[src/rtl/score_7seg_scan_if.sv]
// rtl/score_7seg_scan_if.sv - Score display bus between game core and 7-segment scan stage
interface score_7seg_scan_if;
   logic [13:0] bin;
   logic [6:0]  seg7out;
   logic [3:0]  seg7com;
   logic        busy;
   logic        ovf;

   modport master (output bin, input seg7out, seg7com, busy, ovf);
   modport slave  (input bin, output seg7out, seg7com, busy, ovf);
endinterface

[src/rtl/score_7seg_scan.sv]
// rtl/score_7seg_scan.sv - Binary score to BCD conversion and multiplexed 7-segment scan
module score_7seg_scan #(
   parameter logic [15:0] SCAN_DIV = 16'd50000,
   parameter bit          BLANK_LZ = 1'b1
) (
   input logic              clk,
   input logic              rst,
   score_7seg_scan_if.slave bus
);
   typedef enum logic [1:0] {IDLE, SHIFT, COMMIT} state_t;

   state_t      state, state_nx;
   logic [13:0] last_bin, cap_bin, src;
   logic [15:0] bcd, bcd_adj, digits;
   logic [3:0]  cnt;
   logic        ovf_n, ovf_r, busy_c, start;
   logic [15:0] pcnt;
   logic [1:0]  dig_idx;
   logic [3:0]  nib;
   logic        blank;
   logic [6:0]  seg_r;
   logic [3:0]  com_r;

   // Double-dabble correction: every nibble of 5 or more gets +3 before the shift
   function automatic logic [15:0] add3(input logic [15:0] v);
      logic [15:0] r;
      r = v;
      for (int i = 0; i < 4; i++)
         if (v[i*4 +: 4] >= 4'd5) r[i*4 +: 4] = v[i*4 +: 4] + 4'd3;
      return r;
   endfunction

   // Segment pattern {g,f,e,d,c,b,a}; non-decimal nibbles cannot occur and stay dark
   function automatic logic [6:0] seg_decode(input logic [3:0] d);
      case (d)
         4'd0:    return 7'h3F;
         4'd1:    return 7'h06;
         4'd2:    return 7'h5B;
         4'd3:    return 7'h4F;
         4'd4:    return 7'h66;
         4'd5:    return 7'h6D;
         4'd6:    return 7'h7D;
         4'd7:    return 7'h07;
         4'd8:    return 7'h7F;
         4'd9:    return 7'h6F;
         default: return 7'h00;
      endcase
   endfunction

   assign start   = (bus.bin != last_bin);
   assign bcd_adj = add3(bcd);

   // Conversion state register
   always_ff @(posedge clk or posedge rst) begin
      if (rst) state <= IDLE;
      else     state <= state_nx;
   end

   // Conversion next-state: 14 shift iterations between detection and commit
   always_comb begin
      state_nx = state;
      case (state)
         IDLE:    if (start) state_nx = SHIFT;
         SHIFT:   if (cnt == 4'd13) state_nx = COMMIT;
         COMMIT:  state_nx = IDLE;
         default: state_nx = IDLE;
      endcase
   end

   // Conversion outputs: busy for every non-idle state
   always_comb begin
      busy_c = 1'b0;
      if (state != IDLE) busy_c = 1'b1;
   end

   // Conversion datapath: capture and saturate, shift-and-add, then commit
   always_ff @(posedge clk or posedge rst) begin
      if (rst) begin
         last_bin <= '0;
         cap_bin  <= '0;
         src      <= '0;
         bcd      <= '0;
         cnt      <= '0;
         ovf_n    <= 1'b0;
         digits   <= '0;
         ovf_r    <= 1'b0;
      end else begin
         case (state)
            IDLE: if (start) begin
               cap_bin <= bus.bin;
               src     <= (bus.bin > 14'd9999) ? 14'd9999 : bus.bin;
               ovf_n   <= (bus.bin > 14'd9999);
               bcd     <= '0;
               cnt     <= '0;
            end
            SHIFT: begin
               bcd <= {bcd_adj[14:0], src[13]};
               src <= {src[12:0], 1'b0};
               cnt <= cnt + 4'd1;
            end
            COMMIT: begin
               digits   <= bcd;
               ovf_r    <= ovf_n;
               last_bin <= cap_bin;
            end
            default: ;
         endcase
      end
   end

   // Scan prescaler: advance the active digit every SCAN_DIV cycles
   always_ff @(posedge clk or posedge rst) begin
      if (rst) begin
         pcnt    <= '0;
         dig_idx <= '0;
      end else if (pcnt == SCAN_DIV - 16'd1) begin
         pcnt    <= '0;
         dig_idx <= dig_idx + 2'd1;
      end else begin
         pcnt <= pcnt + 16'd1;
      end
   end

   // Active nibble select and leading-zero blanking; interior zeros stay visible
   always_comb begin
      nib   = digits[3:0];
      blank = 1'b0;
      case (dig_idx)
         2'd0: nib = digits[3:0];
         2'd1: begin
            nib   = digits[7:4];
            blank = (digits[15:4] == 12'd0);
         end
         2'd2: begin
            nib   = digits[11:8];
            blank = (digits[15:8] == 8'd0);
         end
         2'd3: begin
            nib   = digits[15:12];
            blank = (digits[15:12] == 4'd0);
         end
         default: ;
      endcase
      if (!BLANK_LZ) blank = 1'b0;
   end

   // Segment and common drivers registered together so they switch on the same edge
   always_ff @(posedge clk or posedge rst) begin
      if (rst) begin
         seg_r <= 7'h3F;
         com_r <= 4'b0001;
      end else begin
         seg_r <= blank ? 7'h00 : seg_decode(nib);
         com_r <= 4'b0001 << dig_idx;
      end
   end

   assign bus.seg7out = seg_r;
   assign bus.seg7com = com_r;
   assign bus.busy    = busy_c;
   assign bus.ovf     = ovf_r;
endmodule

[src/flat_wrapper.sv]
// flat-port wrapper written by rule: the top's interface ports become plain ports
module score_7seg_scan_flat 
#(
   parameter logic [15:0] SCAN_DIV = 16'd50000,
   parameter bit          BLANK_LZ = 1'b1
)
  (clk, rst, bus_bin, bus_seg7out, bus_seg7com, bus_busy, bus_ovf);
  score_7seg_scan_if bus_i ();
  input logic clk;
  input logic rst;
  input wire logic [$bits(bus_i.bin)-1:0] bus_bin;
  output wire logic [$bits(bus_i.seg7out)-1:0] bus_seg7out;
  output wire logic [$bits(bus_i.seg7com)-1:0] bus_seg7com;
  output wire logic [$bits(bus_i.busy)-1:0] bus_busy;
  output wire logic [$bits(bus_i.ovf)-1:0] bus_ovf;
  assign bus_i.bin = bus_bin;
  assign bus_seg7out = bus_i.seg7out;
  assign bus_seg7com = bus_i.seg7com;
  assign bus_busy = bus_i.busy;
  assign bus_ovf = bus_i.ovf;
  score_7seg_scan #(.SCAN_DIV(SCAN_DIV), .BLANK_LZ(BLANK_LZ)) u_core (.clk(clk), .rst(rst), .bus(bus_i));
endmodule
[config.mk]
export PLATFORM = ihp-sg13g2
export DESIGN_NAME = score_7seg_scan_flat
export DESIGN_NICKNAME = d
export VERILOG_FILES = /design/src/rtl/score_7seg_scan_if.sv /design/src/rtl/score_7seg_scan.sv /design/src/flat_wrapper.sv
export SDC_FILE = /design/constraint.sdc
export NUM_CORES = 1
export LEC_CHECK = 0
export BUFFER_PORTS_ARGS = -buffer_cell sg13g2_buf_2
export CAP_MARGIN = 10
export CORE_MARGIN = 20
export CORE_UTILIZATION = 51
export DETAILED_ROUTE_END_ITERATION = 12
export PLACE_DENSITY = 0.82
export SYNTH_ARGS = -nofsm -noshare
export SYNTH_HDL_FRONTEND = slang
export SYNTH_SLANG_ARGS = --single-unit
[constraint.sdc]
create_clock -name clk -period 3 [get_ports clk]
set_input_delay 0.15 -clock clk [delete_from_list [all_inputs] [get_ports clk]]
set_output_delay 0.15 -clock clk [all_outputs]
set_load 0.01 [all_outputs]
==> results.py, run 1 <==
metrics = {
    "timing": {
        "drv_fanout": 1,
        "whs_ps": 33.61,
        "fin_setup_tns_ps": 0,
        "post-route-period-util_pct": 56.42,
        "setup_viol": 0,
        "slew_violations": 0,
        "tightestPinTransition_ps": 354.1,
        "max_clock_freq_ghz": 0.5908,
        "max-slew-margin-rel_pct": 85.88,
        "post-route-min-period_ps": 1693,
        "rsz0062_at_grt": "no",
        "clock_skew_ps": 9.214,
        "final-hold-violation-count": 0,
    },
    "clock_network": {
        "clockBufferDepth": 2,
        "cts_tree": "built",
        "cts_hold_buf": 0,
        "cts.clk_slew.worst_paths_ps": 40,
        "cts_setup_buffers": 0,
        "cts_inserted_buffers": 17,
        "h-tree-depth": 4,
        "cts.repair.resized": 0,
        "clkSinkCount": 111,
        "root_buffer": "buf_4",
        "insertion_delay_ps": 340,
    },
    "routing": {
        "wirelength_um": 13940,
        "drtPass1Iterations": 4,
        "vias": 3463,
        "dr_wl_metal4_um": 451,
        "antenna_left": 0,
        "route.detailed.drc": 0,
        "dr_wl_metal3_um": 5955,
        "vias_per_cell": 6.485,
        "drtIter0Drc": 94,
        "wl_per_cell_um": 26.10,
        "wirelength_metal2_um": 7530,
    },
    "die": {
        "core_area_um2": 17970,
        "rows": 35,
        "dieWidth_um": 176.0,
        "die_height_um": 176.0,
        "dieArea_um2": 30980,
        "io-pin-count": 29,
        "initial_core_util_pct": 52.51,
        "tapcell.inserted": 0,
    },
    "global_route": {
        "antenna_found_initial": 0,
        "grt_overflow": 0,
        "grt_pass1_wl_um": 22800,
        "use_metal2_pct": 16.49,
        "metal3_usage_pct": 9.653,
        "busiest_layer": "Metal2",
        "metal4_usage_pct": 0.05868,
        "grt_max_degree": 17,
        "grt_pass1_vias": 3602,
        "track_usage_pct": 6.346,
    },
    "flow_run": {
        "max_cap_viol_count": 0,
    },
    "power": {
        "power.density_nw_per_um2": 457.8,
        "ir_drop_uv": 4073,
        "leakage_nw": 555.9,
        "p_total_mw": 4.636,
    },
    "yosys": {
        "synth_fp_nets": 490,
        "yosys_warnings": 1,
        "ys_ff_latch": 111,
        "postSynthAreaPerCell_um2": 19.91,
        "synth.distinct_cells": 30,
        "syn_inst": 474,
        "yosysSeqAreaShare_pct": 57.63,
        "syn_area_um2": 9437,
    },
    "setup_path": {
        "r2r-start": "u_core.last_bin[1]$_DFFE_PP0P_",
        "endpoint_kind": "flop",
        "crit_end": "u_core.src[5]$_DFFE_PP0P_",
        "r2r_slack_ps": 1310,
        "arrival_ps": 1910,
        "start_kind": "flop",
        "r2r_cells": 7,
        "crit_required_ps": 3220,
        "startpoint": "u_core.last_bin[1]$_DFFE_PP0P_",
        "crit-reg2reg-capture": "u_core.src[5]$_DFFE_PP0P_",
        "path_class": "reg -> reg",
        "path_max_fanout": 8,
    },
    "layout": {
        "antennaDiodeCount": 0,
        "syn_to_final_growth_pct": 7.326,
        "final_common_cell": "dfrbpq_1",
        "final_cell_mix": "111 x dfrbpq_1, 58 x mux2_1, 46 x inv_1, 45 x o21ai_1, 35 x buf_1",
        "nFillCells": 909,
        "nets": 551,
        "layout-drive-gt1-share_pct": 8.801,
        "fin_util_pct": 56.36,
    },
    "placement": {
        "place_congestion": 0.4686,
        "hpwl_um": 10580,
        "portBuffers": 28,
    },
    "worst_hold_path": {
        "hold_class": "in -> reg",
        "worstHoldStart": "bus_bin[1]",
    },
    "status": {
        "status": "finished with violations",
        "violations": "max-fanout violations",
    },
}
sequential cells by signal, summed over array words and instances, names as in the netlist:
name,cells
u_core.digits,16
u_core.state,2
u_core.pcnt,16
u_core.bus.seg7com,4
u_core.cap_bin,14
u_core.bus.seg7out,7
u_core.bus.ovf,1
u_core.last_bin,14
u_core.dig_idx,2
u_core.src,14
u_core.bcd,16
u_core.cnt,4
u_core.ovf_n,1
cell families after synthesis:
group | Yosys count | share of synthesized area [%]
compound gates | 70 | 7.283
xor+xnor | 35 | 5.384
buf+inv | 66 | 4.865
flops | 111 | 57.63
mux | 62 | 12.77
simple gates | 130 | 12.08
per-layer routing:
metal,share of wire (%),vias to the layer above
Metal2,54,1565
Metal5,0,-
Metal1,-,1817
Metal3,43,81
Metal4,3.2,0
cell usage after synthesis (all sizes together):
master	count	area (µm²)
nor2b	8	72.58
nor3	10	90.72
buf	21	214.1
a21oi	7	68.95
dfrbpq	111	5438
nand3	5	45.36
and4	2	29.03
xor2	7	101.6
nand2	32	232.2
and2	14	127.0
mux2	58	1052
a22oi	12	130.2
or2	5	45.36
nand4	8	87.09
a221oi	2	29.03
nand3b	2	25.40
nand2b	8	72.58
nor2	26	188.7
and3	2	25.40
a21o	4	50.80
xnor2	28	406.4
nor4	8	97.98
mux4	4	152.4
o21ai	45	408.2
inv	45	244.9
metrics by stage:
step                instance area [µm²]  std cells  setup WS (ps)
floorplan                          9437        474          736.9
global placement                   9731        516           1373
detailed placement                 9731        516           1287
CTS                               10130        534           1307
global route                      10130        534           1144
finish                            10130        534           1307
layout make-up:
| type | instances | area, µm² | share of cell area [%] |
|---|---|---|---|
| flip-flops and latches | 111 | 5438 | 53.69 |
| multi-input cells | 297 | 3540 | 34.95 |
| repair buffers | 63 | 508.0 | 5.016 |
| clock buffers | 17 | 391.9 | 3.870 |
| inverters | 45 | 244.9 | 2.418 |
| clock inverters | 1 | 5.443 | 0.05374 |
worst min path at each step:
stage | end | cells past startpoint
2_1_floorplan | u_core.src[11]$_DFFE_PP0P_ | 2
3_3_place_gp | u_core.pcnt[13]$_DFF_PP0_ | 1
3_5_place_dp | u_core.pcnt[13]$_DFF_PP0_ | 1
4_1_cts | u_core.cap_bin[1]$_DFFE_PP0P_ | 2
5_1_grt | u_core.src[12]$_DFFE_PP0P_ | 3
6_report | u_core.cap_bin[1]$_DFFE_PP0P_ | 2
report_power, final:
part	total, mW	internal [mW]	switching, mW
logic	0.962	0.505	0.456
clock network	0.734	0.403	0.330
registers	2.94	2.70	0.242
total	4.64	3.61	1.03
critical path, stage by stage (launching register included):
cell and delay [ps]:
dfrbpq_1 200, xnor2_1 100, nand4_1 190, nor4_2 370, a21oi_2 190, buf_1 170
buf_1 180, mux2_1 170
Note: power is estimated with default switching activity, not from simulation.
==> run 2: changes to the inputs <==
--- a/config.mk
+++ b/config.mk
@@ -5,6 +5,7 @@
 export SDC_FILE = /design/constraint.sdc
 export NUM_CORES = 1
 export LEC_CHECK = 0
+export ABC_AREA = 1
 export BUFFER_PORTS_ARGS = -buffer_cell sg13g2_buf_2
 export CAP_MARGIN = 10
 export CORE_MARGIN = 20
==> constraint.sdc (replaced) <==
create_clock -name clk -period 1.8 [get_ports clk]
set_input_delay 0.09 -clock clk [delete_from_list [all_inputs] [get_ports clk]]
set_output_delay 0.09 -clock clk [all_outputs]
set_load 0.01 [all_outputs]
==> results.py, run 2 <==
metrics = {
    "setup_path": {
        "start_kind": "flop",
        "crit_required_ps": 2020,
        "slowest_stage": "nand4_1",
        "arrival_ps": 1780,
        "cp_cell_sequence": "nand2_2 -> nor3_2 -> nand4_1 -> nor3_2 -> nand4_1 -> nor3_2 -> nand2_2 -> nand2_2 -> nor2b_2",
        "slowest_delay_ps": 250,
        "r2r_cells": 9,
        "endpoint_kind": "flop",
        "path_max_fanout": 6,
        "path_class": "reg -> reg",
    },
    "global_route": {
        "grt_max_degree": 17,
        "grt_overflow": 0,
        "track_usage_pct": 6.629,
        "grt_pass1_wl_um": 24100,
        "antenna_found_initial": 0,
        "grt_pass1_vias": 3918,
    },
    "layout": {
        "final_cells": 637,
        "syn_to_final_growth_pct": 11.12,
        "largestRegisters": "u_core.bcd (16), u_core.digits (16), u_core.pcnt (16)",
        "nets": 654,
        "layout-drive-gt1-share_pct": 9.262,
        "final_cell_mix": "111 x dfrbpq_1, 82 x inv_1, 79 x nand2_1, 77 x o21ai_1, 44 x nor2_1",
        "antennaDiodeCount": 0,
        "final_common_cell": "dfrbpq_1",
    },
    "timing": {
        "max_clock_freq_ghz": 0.6418,
        "rsz0062_at_grt": "no",
        "post-route-min-period_ps": 1558,
        "drv_fanout": 1,
        "setup_viol": 0,
        "final-hold-violation-count": 0,
        "max-slew-margin-rel_pct": 86.60,
        "slew_violations": 0,
        "post-route-period-util_pct": 86.56,
        "fin_setup_tns_ps": 0,
        "tightestPinTransition_ps": 336.1,
        "clock_skew_ps": 11.62,
    },
    "clock_network": {
        "cts.repair.resized": 0,
        "cts_setup_buffers": 0,
        "insertion_delay_ps": 340,
        "clkSinkCount": 111,
        "clockBufferDepth": 2,
        "h-tree-depth": 4,
        "cts_inserted_buffers": 17,
        "cts_tree": "built",
        "cts_hold_buf": 11,
        "root_buffer": "buf_4",
        "cts.clk_slew.worst_paths_ps": 40,
    },
    "yosys": {
        "synthFlopType": "dfrbpq_1",
        "syn_inst": 555,
        "yosys-top-cells-area": "dfrbpq_1 58%, o21ai_1 7.5%, nand2_1 6.2%",
        "synth.most_common_cell": "dfrbpq_1",
        "synth_top_area_share_pct": 58.49,
        "synth_top_cell_by_area": "dfrbpq_1",
        "synth.distinct_cells": 25,
        "ys_ff_latch": 111,
        "synth_fp_nets": 571,
        "yosys_warnings": 1,
        "yosysSeqAreaShare_pct": 58.49,
        "ys_top_cells_by_count": "111 x dfrbpq_1, 82 x inv_1, 79 x nand2_1, 77 x o21ai_1, 44 x nor2_1",
        "postSynthAreaPerCell_um2": 16.75,
        "syn_area_um2": 9297,
    },
    "routing": {
        "drtIter0Drc": 234,
        "vias": 3975,
        "vias_per_cell": 6.240,
        "wirelength_um": 14610,
        "wirelength_metal2_um": 8226,
        "dr_wl_metal4_um": 529,
        "antenna_left": 0,
        "route.detailed.drc": 0,
        "wl_per_cell_um": 22.94,
        "dr_wl_metal3_um": 5830,
        "drtPass1Iterations": 4,
    },
    "die": {
        "tapcell.inserted": 0,
        "dieArea_um2": 30630,
        "io-pin-count": 29,
        "rows": 35,
        "die_height_um": 175.0,
        "dieWidth_um": 175.0,
        "core_area_um2": 17780,
        "initial_core_util_pct": 52.29,
    },
    "worst_hold_path": {
        "hold_path_depth": 3,
        "hold_class": "in -> reg",
    },
    "placement": {
        "hpwl_um": 10980,
        "portBuffers": 28,
        "post-place-cells": 607,
        "place_congestion": 0.4924,
    },
    "power": {
        "ir_drop_uv": 7768,
        "p_total_mw": 7.984,
        "power.density_nw_per_um2": 772.8,
        "leakage_nw": 532.4,
    },
    "flow_run": {
        "max_cap_viol_count": 0,
    },
    "status": {
        "violations": "max-fanout violations",
        "status": "finished with violations",
    },
}
[run 2: cell count changes in the layout (fill, tap and decap cells not counted), moves of 5 or more]
cell and change:
buf_2 +6, nor2_1 +18, xnor2_1 -17, o21ai_1 +32, inv_1 +36, dlygate4sd3_1 +12, and2_1 -13, nand3_1 +5
a22oi_1 +5, nand2_1 +47, buf_1 +6, a21oi_1 +15, mux2_1 -40, or2_1 -5
[run 2: per-layer routing]
layer	vias up	track usage [%]	share of wire [%]
Metal5	-	0	0.18
Metal4	3	0.07379	3.6
Metal3	100	9.466	40
Metal1	2081	-	-
Metal2	1791	18.02	56
[run 2: through the flow]
stage	hold WS (ps)	util, %	cell area, µm²	worst slack (ps)
floorplan	212.0	-	9299	366.7
global placement	267.3	54.77	9738	363.9
global route	8.074	58.10	10330	69.54
finish	27.29	58.10	10330	242.0
detailed placement	278.5	54.77	9738	249.5
CTS	1.969	58.01	10310	241.3
[run 2: cells by family (layout without fill, tap and decap cells)]
logic type	Yosys count	after routing	share of synthesized area [%]
and+or+nand+nor	185	185	16.61
AOI/OAI and AO/OA	118	118	11.98
DFF	111	111	58.49
buffers and inverters	105	187	6.597
xor gates and xnor gates	18	18	2.810
muxes	18	18	3.513
[run 2: final cells by class]
class	instances	area [µm²]
fill	895	7450
clock inverter	1	5.443
timing repair buffer	87	802.0
sequential	111	5438
clock buffer	17	391.9
inverter	82	448.2
multi-input combinational	339	3246
[run 2: worst max-delay path, delay by kind of cell (launching register included)]
family | cells | cell delay (ps)
flip-flops | 1 | 210
AND/OR/NAND/NOR | 9 | 1250
[run 2: worst paths after layout]
check	from	endpoint	slack (ps)
setup / recovery	u_core.pcnt[0]$_DFF_PP0_	u_core.pcnt[15]$_DFF_PP0_	240
hold / removal	bus_bin[5]	u_core.cap_bin[5]$_DFFE_PP0P_	30
setup reg to reg	u_core.pcnt[0]$_DFF_PP0_	u_core.pcnt[15]$_DFF_PP0_	240
hold reg to reg	u_core.pcnt[0]$_DFF_PP0_	u_core.pcnt[0]$_DFF_PP0_	290
max in group asynchronous	rst	u_core.digits[14]$_DFFE_PP0P_	1190
min in group asynchronous	rst	u_core.state[1]$_DFFE_PP0P_	140
[run 2: power breakdown]
| group | internal [mW] | switching [mW] | total [mW] |
|---|---|---|---|
| combinational | 0.758 | 1.05 | 1.81 |
| clock | 0.672 | 0.542 | 1.21 |
| sequential | 4.63 | 0.333 | 4.96 |
==> run 3: changes to the inputs <==
--- a/config.mk
+++ b/config.mk
@@ -9,9 +9,9 @@
 export BUFFER_PORTS_ARGS = -buffer_cell sg13g2_buf_2
 export CAP_MARGIN = 10
 export CORE_MARGIN = 20
-export CORE_UTILIZATION = 51
+export CORE_UTILIZATION = 56
 export DETAILED_ROUTE_END_ITERATION = 12
-export PLACE_DENSITY = 0.82
+export PLACE_DENSITY = 0.88
 export SYNTH_ARGS = -nofsm -noshare
 export SYNTH_HDL_FRONTEND = slang
 export SYNTH_SLANG_ARGS = --single-unit
==> results.py, run 3 (synthesis results as in run 2) <==
metrics = {
    "timing": {
        "post-route-period-util_pct": 88.72,
        "slew_violations": 0,
        "clock_skew_ps": 9.093,
        "fin_setup_tns_ps": 0,
        "max-slew-margin-rel_pct": 89.01,
        "post-route-min-period_ps": 1597,
        "drv_fanout": 1,
        "rsz0062_at_grt": "no",
        "whs_ps": 160.6,
        "setup_viol": 0,
        "final-hold-violation-count": 0,
        "tightestPinTransition_ps": 275.6,
        "fin_ws_ps": 203.1,
        "max_clock_freq_ghz": 0.6262,
    },
    "global_route": {
        "antenna_found_initial": 0,
        "grt_overflow": 0,
        "busiest_layer": "Metal2",
        "metal3_usage_pct": 10.09,
        "track_usage_pct": 7.406,
        "grt_pass1_vias": 3959,
        "grt_max_degree": 17,
        "use_metal2_pct": 20.55,
        "metal4_usage_pct": 0.3213,
        "grt_pass1_wl_um": 24420,
    },
    "layout": {
        "nFillCells": 744,
        "largestRegisters": "u_core.bcd (16), u_core.digits (16), u_core.pcnt (16)",
        "fin_util_pct": 64.77,
        "syn_to_final_growth_pct": 11.79,
        "final_common_cell": "dfrbpq_1",
        "final_cells": 644,
        "final_cell_mix": "111 x dfrbpq_1, 82 x inv_1, 79 x nand2_1, 77 x o21ai_1, 50 x buf_1",
        "layout-drive-gt1-share_pct": 8.540,
        "fin_area_um2": 10390,
        "antennaDiodeCount": 0,
        "nets": 661,
    },
    "setup_path": {
        "r2r-start": "u_core.pcnt[0]$_DFF_PP0_",
        "r2r_cells": 10,
        "path_max_fanout": 6,
        "endpoint_kind": "flop",
        "path_class": "reg -> reg",
        "arrival_ps": 1820,
        "r2r_slack_ps": 200,
        "cp_cell_sequence": "nand2_2 -> nor3_2 -> nand4_1 -> buf_2 -> nor3_2 -> nand4_1 -> nor3_2 -> nand2_2 -> nand2_2 -> nor2b_2",
        "slowest_stage": "dfrbpq_1",
        "path_buf_inv": 1,
        "crit_required_ps": 2020,
        "start_kind": "flop",
        "crit_family": "simple AND/OR/NAND/NOR gates",
        "slowest_delay_ps": 210,
        "crit-reg2reg-capture": "u_core.pcnt[15]$_DFF_PP0_",
    },
    "clock_network": {
        "cts_tree": "built",
        "cts.clk_slew.worst_paths_ps": 40,
        "cts_inserted_buffers": 17,
        "clkSinkCount": 111,
        "insertion_delay_ps": 350,
        "h-tree-depth": 4,
        "root_buffer": "buf_4",
        "cts.repair.resized": 0,
        "clockBufferDepth": 2,
    },
    "die": {
        "dieArea_um2": 28510,
        "dieWidth_um": 168.8,
        "io-pin-count": 29,
        "initial_core_util_pct": 57.94,
        "die_height_um": 168.8,
        "tapcell.inserted": 0,
        "rows": 33,
        "core_area_um2": 16050,
    },
    "routing": {
        "vias": 4085,
        "vias_per_cell": 6.343,
        "route.detailed.drc": 0,
        "wirelength_um": 15010,
        "wl_per_cell_um": 23.30,
        "drtPass1Iterations": 5,
        "drtIter0Drc": 185,
        "antenna_left": 0,
    },
    "power": {
        "ir_drop_uv": 15280,
        "p_total_mw": 8.007,
        "leakage_nw": 423.0,
        "power.density_nw_per_um2": 770.4,
    },
    "placement": {
        "dp_slack_ps": 193.6,
        "portBuffers": 28,
        "hpwl_um": 11180,
        "place_congestion": 0.4862,
        "placed_area_um2": 9751,
        "post-place-cells": 610,
    },
    "status": {
        "violations": "max-fanout violations",
        "status": "finished with violations",
    },
    "flow_run": {
        "max_cap_viol_count": 0,
    },
    "worst_hold_path": {
        "hold_class": "in -> async",
    },
}
## run 3: changes by cell type in the layout (fill, tap and decap cells not counted)
| cell | previous run | this run |
|---|---|---|
| buf_2 | 34 | 30 |
| dlygate4sd3_1 | 12 | 14 |
| buf_1 | 41 | 50 |
## run 3: power breakdown
| part | internal, mW | switching [mW] | total, mW |
|---|---|---|---|
| logic | 0.753 | 1.05 | 1.81 |
| clock network | 0.673 | 0.560 | 1.23 |
| registers | 4.63 | 0.340 | 4.97 |
## run 3: worst max path at each step
stage               slack, ps                      from  depth (start not counted)                   endpoint
floorplan                 370  u_core.pcnt[0]$_DFF_PP0_                          9  u_core.pcnt[15]$_DFF_PP0_
global placement          360  u_core.pcnt[0]$_DFF_PP0_                          9  u_core.pcnt[15]$_DFF_PP0_
detailed placement        190  u_core.pcnt[0]$_DFF_PP0_                          9  u_core.pcnt[15]$_DFF_PP0_
CTS                       200  u_core.pcnt[0]$_DFF_PP0_                          9  u_core.pcnt[15]$_DFF_PP0_
global route               60  u_core.pcnt[0]$_DFF_PP0_                         10  u_core.pcnt[15]$_DFF_PP0_
finish                    200  u_core.pcnt[0]$_DFF_PP0_                         10  u_core.pcnt[15]$_DFF_PP0_
## run 3: layer usage
layer	wire, µm	part of all wire, %
Metal2	8253	55
Metal3	5993	40
Metal4	758	5.1
Metal5	0	0
## run 3: cell type report
cell class                 count  area, µm²  area share, %
sequential                   111       5438          52.32
multi-input combinational    339       3246          31.23
inverter                      82      448.2          4.312
timing repair buffer          94      863.7          8.310
clock inverter                 1      5.443        0.05237
clock buffer                  17      391.9          3.771
## run 3: worst register-to-register path, delay by kind of cell, from the launching register on
kind	cells	stage delay (ps)
buf+inv	1	120
flops	1	210
simple gates	9	1140
## run 3: repair_timing
item,in CTS,in global routing
setup buffers,0,2
endpoints found under the setup margin,0,1
hold buffers,14,0
hold endpoints to repair,14,0
